===== config.mk =====
export PLATFORM = asap7
export DESIGN_NAME = btn_debounce_pulse_flat
export DESIGN_NICKNAME = d
export VERILOG_FILES = /design/src/rtl/btn_debounce_pulse_pkg.sv /design/src/rtl/btn_debounce_pulse_if.sv /design/src/rtl/sync_2ff.sv /design/src/rtl/btn_debounce_pulse.sv /design/src/flat_wrapper.sv
export SDC_FILE = /design/constraint.sdc
export NUM_CORES = 1
export LEC_CHECK = 0
export BUFFER_PORTS_ARGS = -buffer_cell BUFx3_ASAP7_75t_R
export CORE_AREA = 1 1 5.6 5.8
export CORNER = TC
export CTS_BUF_LIST = BUFx8_ASAP7_75t_R
export DETAILED_ROUTE_END_ITERATION = 10
export DIE_AREA = 0 0 6.6 6.8
export PLACE_DENSITY = 0.88
export SETUP_SLACK_MARGIN = 50.0
export SKIP_LAST_GASP = 1
export SLEW_MARGIN = 0
export SYNTH_ARGS = -nofsm -noshare
export SYNTH_HDL_FRONTEND = slang
export SYNTH_HIERARCHICAL = 1
export SYNTH_MINIMUM_KEEP_SIZE = 0
export SYNTH_SLANG_ARGS = --single-unit

===== constraint.sdc =====
# times in ps, capacitances in fF
create_clock -name CLK -period 255 [get_ports CLK]
set_input_delay 51 -clock CLK [delete_from_list [all_inputs] [get_ports CLK]]
set_output_delay 51 -clock CLK [all_outputs]
set_load 0.5 [all_outputs]

===== src/rtl/btn_debounce_pulse_pkg.sv =====
// Shared definitions for the push-button conditioner: FSM state encoding,
// the default debounce length and the debounce counter sizing rule.
package btn_debounce_pulse_pkg;

    typedef enum logic [1:0] {
        ST_IDLE        = 2'd0,
        ST_DEB_PRESS   = 2'd1,
        ST_PRESSED     = 2'd2,
        ST_DEB_RELEASE = 2'd3
    } btn_state_e;

    // Short enough to keep simulation fast; boards override it (e.g. 500000).
    localparam int DEBOUNCE_CYCLES_SIM = 4;

    function automatic int deb_cnt_w(input int n);
        return (n < 1) ? 1 : $clog2(n + 1);
    endfunction

endpackage


===== src/rtl/btn_debounce_pulse_if.sv =====
// Button-side signal bundle: raw button in, conditioned pulse/level/count out.
// The master modport is the conditioner; the slave modport is its consumer.
interface btn_debounce_pulse_if #(
    parameter int CNT_W = 8
);
    logic             BTN_IN;
    logic             X_OUT;
    logic             LEVEL_OUT;
    logic [CNT_W-1:0] PRESS_CNT_OUT;

    modport master (
        input  BTN_IN,
        output X_OUT,
        output LEVEL_OUT,
        output PRESS_CNT_OUT
    );

    modport slave (
        output BTN_IN,
        input  X_OUT,
        input  LEVEL_OUT,
        input  PRESS_CNT_OUT
    );
endinterface


===== src/rtl/sync_2ff.sv =====
// Two-flop synchroniser for an asynchronous pad input; both flops clear to 0.
// Latency: two CLK edges; no backpressure.
module sync_2ff (
    input  logic CLK,
    input  logic RST,
    input  logic D_IN,
    output logic Q_OUT
);
    logic s1;

    always_ff @(posedge CLK) begin
        if (RST) begin
            s1    <= 1'b0;
            Q_OUT <= 1'b0;
        end else begin
            s1    <= D_IN;
            Q_OUT <= s1;
        end
    end
endmodule


===== src/rtl/btn_debounce_pulse.sv =====
// Synchronise + debounce a push-button; one-cycle X_OUT per accepted press.
// Latency: X_OUT/LEVEL_OUT rise after edge N+2 of a stable press; no backpressure.
module btn_debounce_pulse
    import btn_debounce_pulse_pkg::*;
#(
    parameter int DEBOUNCE_CYCLES = DEBOUNCE_CYCLES_SIM,
    parameter int CNT_W           = 8
) (
    input  logic                CLK,
    input  logic                RST,
    btn_debounce_pulse_if.master bus
);
    localparam int             DCW      = deb_cnt_w(DEBOUNCE_CYCLES);
    localparam logic [DCW-1:0] CNT_LAST = DCW'(DEBOUNCE_CYCLES - 1);

    logic             s2;
    btn_state_e       state, state_nxt;
    logic [DCW-1:0]   cnt, cnt_nxt;
    logic             x_q, x_nxt;
    logic             level_q, level_nxt;
    logic             press_inc;
    logic [CNT_W-1:0] press_cnt;

    sync_2ff u_sync (
        .CLK   (CLK),
        .RST   (RST),
        .D_IN  (bus.BTN_IN),
        .Q_OUT (s2)
    );

    always_comb begin
        state_nxt = state;
        cnt_nxt   = cnt;
        x_nxt     = 1'b0;
        level_nxt = level_q;
        press_inc = 1'b0;
        case (state)
            ST_IDLE: begin
                if (s2) begin
                    state_nxt = ST_DEB_PRESS;
                    cnt_nxt   = '0;
                end
            end
            ST_DEB_PRESS: begin
                if (!s2) begin
                    state_nxt = ST_IDLE;
                    cnt_nxt   = '0;
                end else if (cnt == CNT_LAST) begin
                    state_nxt = ST_PRESSED;
                    cnt_nxt   = '0;
                    x_nxt     = 1'b1;
                    level_nxt = 1'b1;
                    press_inc = 1'b1;
                end else begin
                    cnt_nxt = cnt + DCW'(1);
                end
            end
            ST_PRESSED: begin
                if (!s2) begin
                    state_nxt = ST_DEB_RELEASE;
                    cnt_nxt   = '0;
                end
            end
            ST_DEB_RELEASE: begin
                // A bounce back to 1 returns to PRESSED without a new pulse.
                if (s2) begin
                    state_nxt = ST_PRESSED;
                    cnt_nxt   = '0;
                end else if (cnt == CNT_LAST) begin
                    state_nxt = ST_IDLE;
                    cnt_nxt   = '0;
                    level_nxt = 1'b0;
                end else begin
                    cnt_nxt = cnt + DCW'(1);
                end
            end
            default: begin
                state_nxt = ST_IDLE;
                cnt_nxt   = '0;
            end
        endcase
    end

    always_ff @(posedge CLK) begin
        if (RST) begin
            state     <= ST_IDLE;
            cnt       <= '0;
            x_q       <= 1'b0;
            level_q   <= 1'b0;
            press_cnt <= '0;
        end else begin
            state   <= state_nxt;
            cnt     <= cnt_nxt;
            x_q     <= x_nxt;
            level_q <= level_nxt;
            if (press_inc) begin
                press_cnt <= press_cnt + CNT_W'(1);
            end
        end
    end

    assign bus.X_OUT         = x_q;
    assign bus.LEVEL_OUT     = level_q;
    assign bus.PRESS_CNT_OUT = press_cnt;
endmodule

===== src/flat_wrapper.sv =====
// flat-port wrapper written by rule: the top's interface ports become plain ports
module btn_debounce_pulse_flat import btn_debounce_pulse_pkg::*;
#(
    parameter int DEBOUNCE_CYCLES = DEBOUNCE_CYCLES_SIM,
    parameter int CNT_W           = 8
)
  (CLK, RST, bus_BTN_IN, bus_X_OUT, bus_LEVEL_OUT, bus_PRESS_CNT_OUT);
  btn_debounce_pulse_if #(.CNT_W(CNT_W)) bus_i ();
  input  logic CLK;
  input  logic RST;
  input wire logic [$bits(bus_i.BTN_IN)-1:0] bus_BTN_IN;
  output wire logic [$bits(bus_i.X_OUT)-1:0] bus_X_OUT;
  output wire logic [$bits(bus_i.LEVEL_OUT)-1:0] bus_LEVEL_OUT;
  output wire logic [$bits(bus_i.PRESS_CNT_OUT)-1:0] bus_PRESS_CNT_OUT;
  assign bus_i.BTN_IN = bus_BTN_IN;
  assign bus_X_OUT = bus_i.X_OUT;
  assign bus_LEVEL_OUT = bus_i.LEVEL_OUT;
  assign bus_PRESS_CNT_OUT = bus_i.PRESS_CNT_OUT;
  btn_debounce_pulse #(.DEBOUNCE_CYCLES(DEBOUNCE_CYCLES), .CNT_W(CNT_W)) u_core (.CLK(CLK), .RST(RST), .bus(bus_i));
endmodule

After elaboration in Yosys (flattened, before gate mapping)
Cells that the tools add are included.

Input bits: 3. Output and inout bits: 10. Memory bits (writable): 0. Memories kept: 0. Register bits: 17. Bits in read-only memories: 0. Latch bits: 0. Logic and storage cells: 47.

Multiplexer cells: 21. Reductions and logical operators: 5. Magnitude comparators: 0. Bitwise gates (word level): 0. Add/subtract/negate cells: 2. Multipliers: 0. Div/mod/pow operators: 0. Equality and inequality tests: 12. Shifts and indexed selects: 0.

Operators by type and width (number): 3-bit two-way mux (5); 2-bit two-way mux (6); 3-bit one-hot mux with 4 select lines (1); 8-bit by 1-bit adder with 8-bit output (second input constant) (1); 2-bit != test (second input constant) (4); 2-bit one-hot mux with 4 select lines (1); 1-bit two-way mux (7); 3-bit by 2-bit != test with 1-bit output (second input constant) (2); 5-bit AND reduction (1); 2-bit == test (second input constant) (2); 2-bit by 1-bit != test with 1-bit output (second input constant) (2); 4-bit AND reduction (1); 3-bit by 1-bit adder with 3-bit output (second input constant) (1); 3-bit by 2-bit == test with 1-bit output (second input constant) (1); 2-bit by 1-bit == test with 1-bit output (second input constant) (1); 2-bit zero test (1); 1-bit one-hot mux with 2 select lines (1); 2-bit AND reduction (1); 2-bit nonzero test (1).

Longest topological paths before layout
Gate-level depths: netlist (run 1).

Depth after elaboration: 4. Mapped depth: 6. Mapped depth without buffers: 5.

By module
The synthesis (run 1) kept the hierarchy.

By module, submodules not included: btn_debounce_pulse (sequential area each 4.374 µm², area each 10.162 µm², cells each 81, instances 1); sync_2ff (sequential area each 0.583 µm², area each 0.919 µm², cells each 6, instances 1).

Worst setup path after synthesis (run 1)
Ideal clock, no wire load.

Kind: register -> register. From: reg u_core.press_cnt[1] (netlist: u_core/bus.PRESS_CNT_OUT[1]). To: reg u_core.press_cnt[7] (netlist: u_core/bus.PRESS_CNT_OUT[7]). Clock period less this slack: 229.3 ps. Slack: 25.7 ps. Buffers on the path: 1. Arrival: 208.8 ps. Stages on the path, launching flop included: 6. Library setup time: 20.5 ps. Data required time: 234.5 ps. Path through: DFFHQNx1 > OR2x2 > OR5x1 > BUFx6f > OR4x1 > NAND2x1.

Longest elaborated chain between the ends: 1.

RTL lines: start, declared (RTL line btn_debounce_pulse.sv:22) `logic [CNT_W-1:0] press_cnt;`; start signal, assigned (RTL line btn_debounce_pulse.sv:97) `press_cnt <= press_cnt + CNT_W'(1);`; 8-bit by 1-bit adder with 8-bit output (RTL line btn_debounce_pulse.sv:97).

Every way passes these cells. A chain may end at the register's enable or synchronous reset.

Worst setup path after layout (run 1)
From: reg u_core.cnt[0]. To: reg u_core.press_cnt[7] (netlist: u_core/bus.PRESS_CNT_OUT[7]).

Longest elaborated chain between the ends: 4.

RTL lines: start, declared (RTL line btn_debounce_pulse.sv:18) `logic [DCW-1:0] cnt, cnt_nxt;`; start signal, assigned (RTL line btn_debounce_pulse.sv:93) `cnt <= cnt_nxt;`; 3-bit by 2-bit == test with 1-bit output (RTL line btn_debounce_pulse.sv:48) `end else if (cnt == CNT_LAST) begin`; 1-bit two-way mux (RTL line btn_debounce_pulse.sv:48); 1-bit two-way mux (RTL line btn_debounce_pulse.sv:45) `if (!s2) begin`; 1-bit two-way mux (RTL line btn_debounce_pulse.sv:37) `case (state)`.

Every way passes these cells.

==> results.sh, run 1 <==
export IMPL_status="finished clean"
export IMPL_grt_remaining_overflow=0
export IMPL_clock_sinks=17
export IMPL_clockBufferDepth=2
export IMPL_detailroute_wirelength_m3_um=91
export IMPL_m2_length_um=67
export IMPL_synth_seq_cells=17
export IMPL_worst_setup_hold_path_clk_slew_ps=13
export IMPL_drv_max_cap_violation_count=0
export IMPL_hold_class="in -> reg"
export IMPL_antenna_cells=0
export IMPL_via_count=772
export IMPL_post_route_antenna_net_violation_count=0
export IMPL_average_vias_per_placed_instance=5.437
export IMPL_wl_per_cell_um=1.254
export IMPL_largest_net_degree_at_the_start_of_global_routing=12
export IMPL_finClkSkew_ps=1.472
export IMPL_synth_yosys_warnings=34
export IMPL_grt_util_all_layers_pct=5.512
export IMPL_crit_path_max_fanout=8
export IMPL_first_global_vias=753
export IMPL_topRoutingLayerUsed="M5"
export IMPL_post_synth_inst_count=87
export IMPL_placeableCoreArea_sq_um=20.82
export IMPL_final_nets=112
export IMPL_power_density_nw_per_um2=10710
export IMPL_clockPowerShare_pct=43.4
export IMPL_cts_root_buffer="BUFx8"
export IMPL_timing_critical_path_from_type="flip-flop"
export IMPL_p_int_mw=0.1230
export IMPL_dr_first_iter_drc_count=10
export IMPL_crit_path_end_kind="flip-flop"
export IMPL_fmaxAchievable_mhz=4460
export IMPL_report_final_hold_viol_count=0
export IMPL_critPathKind="reg -> reg"
export IMPL_ioPinCount=13
export IMPL_maxSlewHeadroom_pct=75.38
export IMPL_fin_crit_sh_pct=87.92
export IMPL_timing_worst_slew_pin_value_ps=78.78
export IMPL_post_synth_top_count_cell="DFFHQNx1"
export IMPL_p_sw_mw=0.02863
export IMPL_dp_hpwl_um=130.3
export IMPL_netlist_area_leader_share_pct=44.74
export IMPL_seq_power_share_pct=53.0
export IMPL_remaining_drc_errors=0
export IMPL_power_switching_fraction_pct=18.88
export IMPL_cts_htree_levels=1
export IMPL_final_util_pct=68.00
export IMPL_area_growth_from_synthesis_to_layout_pct=27.76
export IMPL_cts_tree="done"
export IMPL_maxSlewViolCount=0
export IMPL_numPortBuffers=12
export IMPL_detailedRoute_firstPassIterationCount=2
export IMPL_synth_cell_types=20
export IMPL_power_frac_comb_pct=3.6
export IMPL_total_clock_buffers_created_by_cts=3
export IMPL_netlist_top_cells_count="17 x DFFHQNx1, 16 x INVx1, 7 x OAI21x1, 5 x AND3x1, 5 x NOR2x1"
export IMPL_rsz0062_at_grt="true"
export IMPL_clk_latency_worst_skew_pair_ps=44
export IMPL_finalCriticalPeriod_ps=224.2
export IMPL_die_area_sq_um=44.88
export IMPL_die_height_um=6.800
export IMPL_routabilityCongestion=0.4882
export IMPL_timing_setup_tns_ps=0
export IMPL_fp_dieW_um=6.600
export IMPL_ys_seq_area_share_pct=44.74
export IMPL_synth_top_flop_cell="DFFHQNx1"
export IMPL_floorplan_rows=17
export IMPL_yosys_top_cells_area="DFFHQNx1 45%, OAI21x1 7.4%, INVx1 6.3%"
export IMPL_yosysTopAreaCell="DFFHQNx1"
export IMPL_post_cts_hold_buffer_count=0
export IMPL_netlist_area_sq_um=11.08
export IMPL_first_pass_grt_wire_length_um=307
export IMPL_finalWirelength_um=178
export IMPL_synth_area_per_cell_sq_um=0.1274
export IMPL_static_leakage_power_nw=14.85
export IMPL_synth_nets=90
export IMPL_wp_data_arrival_ps=257
export IMPL_drive_gt1_share_pct=38.89
export IMPL_route_m4_wl_um=15
export IMPL_irDropWorstVdd_mv=4.358
export IMPL_async_reset_ff_share_pct=0
export IMPL_setup_violations_final=0
export IMPL_initial_utilization_pct=53.22
export IMPL_required_ps=288
metrics by stage:
stage                     hold slack (ps)  power (mW)  setup WS (ps)  instance area [sq um]  cells
after floorplan                     46.50     0.08715          28.10                  11.10     87
after global placement              48.98     0.08802          9.892                  12.85    130
after detailed placement            49.46     0.08808          3.683                  12.85    130
after CTS                           24.28      0.1518          34.85                  13.87    139
after global routing                23.55      0.1545          27.83                  14.16    142
final                               24.46      0.1516          30.80                  14.16    142
per-layer routing:
metal / global-route usage, % / vias up
M1: - / 319
M2: 10.66 / 405
M3: 11.31 / 39
M4: 2.765 / 9
M5: 2.211 / 0
M6: 0 / 0
M7: 0 / -
registers in the layout, summed over array words and instances (netlist names):
| name | cells |
|---|---|
| u_core/cnt | 3 |
| u_core/state | 2 |
| u_core/u_sync/s1 | 1 |
| u_core/bus.X_OUT | 1 |
| u_core/bus.PRESS_CNT_OUT | 8 |
| u_core/bus.LEVEL_OUT | 1 |
| u_core/u_sync/Q_OUT | 1 |
cell usage in the layout, fill, tap and decap left out:
cell      Yosys  layout
OAI21x1       7       7
OA211x2       3       3
AND3x1        5       5
INVx2         1       2
XNOR2x2       2       2
XOR2x2        1       1
BUFx3         0      21
AND2x4        1       1
OR4x1         2       1
NAND2x1       4       4
NOR2x1        5       5
DFFHQNx1     17      17
AOI21x1       2       2
OR5x2         0       1
AND2x2        4       4
OR3x1         4       4
AO21x1        4       4
OR2x2         3       3
BUFx8         0       3
OR5x1         2       1
INVx1        16      16
OR4x2         0       1
area by class of cell:
| class | count | area [sq um] |
|---|---|---|
| sequential | 17 | 4.957 |
| multi-input combinational | 49 | 5.030 |
| clock buffer | 3 | 0.5249 |
| clock inverter | 1 | 0.04374 |
| fill | 92 | 6.663 |
| tap | 34 | 0.9914 |
| timing repair buffer | 21 | 1.837 |
| inverter | 17 | 0.7727 |
worst max-delay path: stages (launching register included):
cell,delay (ps)
DFFHQNx1,53
OR2x2,32
OR5x2,72
OR4x1,43
NAND2x1,12
power by group through the flow:
stage / clock, mW / sequential [mW] / combinational (mW)
floorplan: 0 / 0.0826 / 0.00456
global placement: 0 / 0.0826 / 0.00541
detailed placement: 0 / 0.0826 / 0.00546
CTS: 0.0659 / 0.0803 / 0.00554
global route: 0.0685 / 0.0802 / 0.00574
finish: 0.0658 / 0.0803 / 0.00553
worst paths after layout:
check	start	to	slack, ps	cells past startpoint
worst max-delay path	u_core/cnt[0]	u_core/bus.PRESS_CNT_OUT[7]	31	4
worst min-delay path	bus_BTN_IN	u_core/u_sync/s1	24	2
worst max register to register	u_core/cnt[0]	u_core/bus.PRESS_CNT_OUT[7]	31	4
worst min register to register	u_core/u_sync/s1	u_core/u_sync/Q_OUT	49	1
timing repair:
action	in CTS	in global routing
setup buffers	5	3
setup endpoints to repair	8	10
pin swaps	2	2
resized for setup	1	2
gates cloned	0	0
kinds of logic after synthesis:
logic type      count (synthesis)  synth area share, %
xor+xnor                        3                4.342
compound gates                 16                15.79
simple gates                   30                25.00
buf+inv                        21                10.13
flops                          17                44.74
No activity file was read; power rests on OpenSTA's default activity.
==> run 2, diff against run 1 <==
--- a/config.mk
+++ b/config.mk
@@ -12,6 +12,7 @@
 export DETAILED_ROUTE_END_ITERATION = 10
 export DIE_AREA = 0 0 6.6 6.8
 export PLACE_DENSITY = 0.88
+export RECOVER_POWER = 50
 export SETUP_SLACK_MARGIN = 50.0
 export SKIP_LAST_GASP = 1
 export SLEW_MARGIN = 0
==> results.sh, run 2 (same netlist as run 1, synthesis figures left out) <==
export IMPL_status="finished clean"
export IMPL_required_ps=288
export IMPL_timing_reg2reg_worst_path_depth=4
export IMPL_dp_cells=130
export IMPL_grt_use_m4_pct=2.765
export IMPL_grt_most_used_layer="M3"
export IMPL_first_global_vias=753
export IMPL_power_density_nw_per_um2=10800
export IMPL_fin_crit_sh_pct=87.86
export IMPL_dp_hpwl_um=130.3
export IMPL_timing_setup_tns_ps=0
export IMPL_largest_register_ffs=8
export IMPL_die_height_um=6.800
export IMPL_static_leakage_power_nw=14.36
export IMPL_worst_path_stages=4
export IMPL_worst_path_largest_cell_delay_ps=72
export IMPL_first_pass_grt_wire_length_um=307
export IMPL_setup_violations_final=0
export IMPL_critical_path_reg2reg_endpoint="u_core/bus.PRESS_CNT_OUT[7]"
export IMPL_floorplan_rows=17
export IMPL_gr_usage_m3_pct=11.31
export IMPL_total_clock_buffers_created_by_cts=3
export IMPL_worst_setup_hold_path_clk_slew_ps=13
export IMPL_critPathKind="reg -> reg"
export IMPL_post_route_antenna_net_violation_count=0
export IMPL_total_power_mw=0.1516
export IMPL_placeableCoreArea_sq_um=20.82
export IMPL_finalWirelength_um=179
export IMPL_worstPathCellList="OR2x2, OR5x2, OR4x1, NAND2x1"
export IMPL_rsz0062_at_grt="true"
export IMPL_grt_util_all_layers_pct=5.512
export IMPL_average_vias_per_placed_instance=5.479
export IMPL_hold_class="in -> reg"
export IMPL_drive_gt1_share_pct=37.96
export IMPL_crit_path_end_kind="flip-flop"
export IMPL_finalCriticalPeriod_ps=224.1
export IMPL_post_cts_hold_buffer_count=0
export IMPL_post_route_cell_area_sq_um=14.04
export IMPL_worst_r2r_setup_slack_ps=31
export IMPL_clk_latency_worst_skew_pair_ps=44
export IMPL_grt_remaining_overflow=0
export IMPL_wl_per_cell_um=1.261
export IMPL_fp_dieW_um=6.600
export IMPL_largest_net_degree_at_the_start_of_global_routing=12
export IMPL_layout_cells_non_filler=142
export IMPL_area_growth_from_synthesis_to_layout_pct=26.71
export IMPL_crit_slowest_cell="OR5x2"
export IMPL_clock_sinks=17
export IMPL_detailedRoute_firstPassIterationCount=2
export IMPL_drv_max_cap_violation_count=0
export IMPL_filler_cell_count=99
export IMPL_cts_tree="done"
export IMPL_timing_critical_path_buf_inv=0
export IMPL_mostFrequentLayoutCell="DFFHQNx1"
export IMPL_critical_path_startpoint="u_core/cnt[0]"
export IMPL_dpl_cell_area_sq_um=12.85
export IMPL_cts_htree_levels=1
export IMPL_remaining_drc_errors=0
export IMPL_numPortBuffers=12
export IMPL_maxSlewViolCount=0
export IMPL_antenna_cells=0
export IMPL_crit_path_max_fanout=8
export IMPL_via_count=778
export IMPL_initial_utilization_pct=53.22
export IMPL_cts_root_buffer="BUFx8"
export IMPL_clockBufferDepth=2
export IMPL_fmaxAchievable_mhz=4463
export IMPL_layout_common_cells="17 x DFFHQNx1, 16 x INVx1, 14 x BUFx3, 7 x BUFx2, 7 x OAI21x1"
export IMPL_critical_path_top_delay_family="simple AND/OR/NAND/NOR gates"
export IMPL_dr_first_iter_drc_count=10
export IMPL_timing_critical_path_from_type="flip-flop"
export IMPL_report_final_hold_viol_count=0
export IMPL_crit_path_end="u_core/bus.PRESS_CNT_OUT[7]"
export IMPL_die_area_sq_um=44.88
export IMPL_timing_worst_slew_pin_value_ps=79.90
export IMPL_finClkSkew_ps=1.435
export IMPL_rr_startpoint="u_core/cnt[0]"
export IMPL_irDropWorstVdd_mv=4.358
export IMPL_routabilityCongestion=0.4882
export IMPL_global_route_usage_m2_pct=10.66
export IMPL_wp_data_arrival_ps=257
export IMPL_maxSlewHeadroom_pct=75.03
export IMPL_ioPinCount=13
export IMPL_final_util_pct=67.44
export IMPL_final_nets=112
-- run 2: layout make-up --
type / instances / area, sq um / area share [%]
well taps: 34 / 0.9914 / 7.061
flip-flops and latches: 17 / 4.957 / 35.31
clock buffers: 3 / 0.5249 / 3.738
repair buffers: 21 / 1.735 / 12.36
inverters: 17 / 0.7727 / 5.504
multi-input cells: 49 / 5.016 / 35.72
clock inverters: 1 / 0.04374 / 0.3115
-- run 2: worst min path at each step --
stage | startpoint | end | cells after the start
after global placement | u_core/u_sync/s1 | u_core/u_sync/Q_OUT | 1
final | bus_BTN_IN | u_core/u_sync/s1 | 2
after detailed placement | u_core/u_sync/s1 | u_core/u_sync/Q_OUT | 1
after CTS | bus_BTN_IN | u_core/u_sync/s1 | 2
after floorplan | RST | u_core/u_sync/Q_OUT | 1
after global routing | bus_BTN_IN | u_core/u_sync/s1 | 2
-- run 2: layer usage --
metal / up-vias / wire length [um]
M1: 319 / -
M2: 411 / 69
M3: 38 / 89
M4: 10 / 14
M5: 0 / 5
M6: 0 / 0
M7: - / 0
-- run 2: where the power goes --
part | switching [mW] | internal (mW)
clock network | 0.0252 | 0.0407
registers | 0.000373 | 0.0799
logic | 0.00317 | 0.00226
-- run 2: timing repair --
item,CTS,global route
pin swaps,2,2
setup buffers,5,3
endpoints found under the setup margin,8,10
resized for setup,1,2
-- run 2: per-stage QoR --
stage / setup WS [ps] / hold slack [ps]
floorplan: 28.10 / 46.50
global placement: 9.892 / 48.98
detailed placement: 3.683 / 49.46
CTS: 34.85 / 24.28
global route: 27.79 / 23.55
finish: 30.95 / 24.37
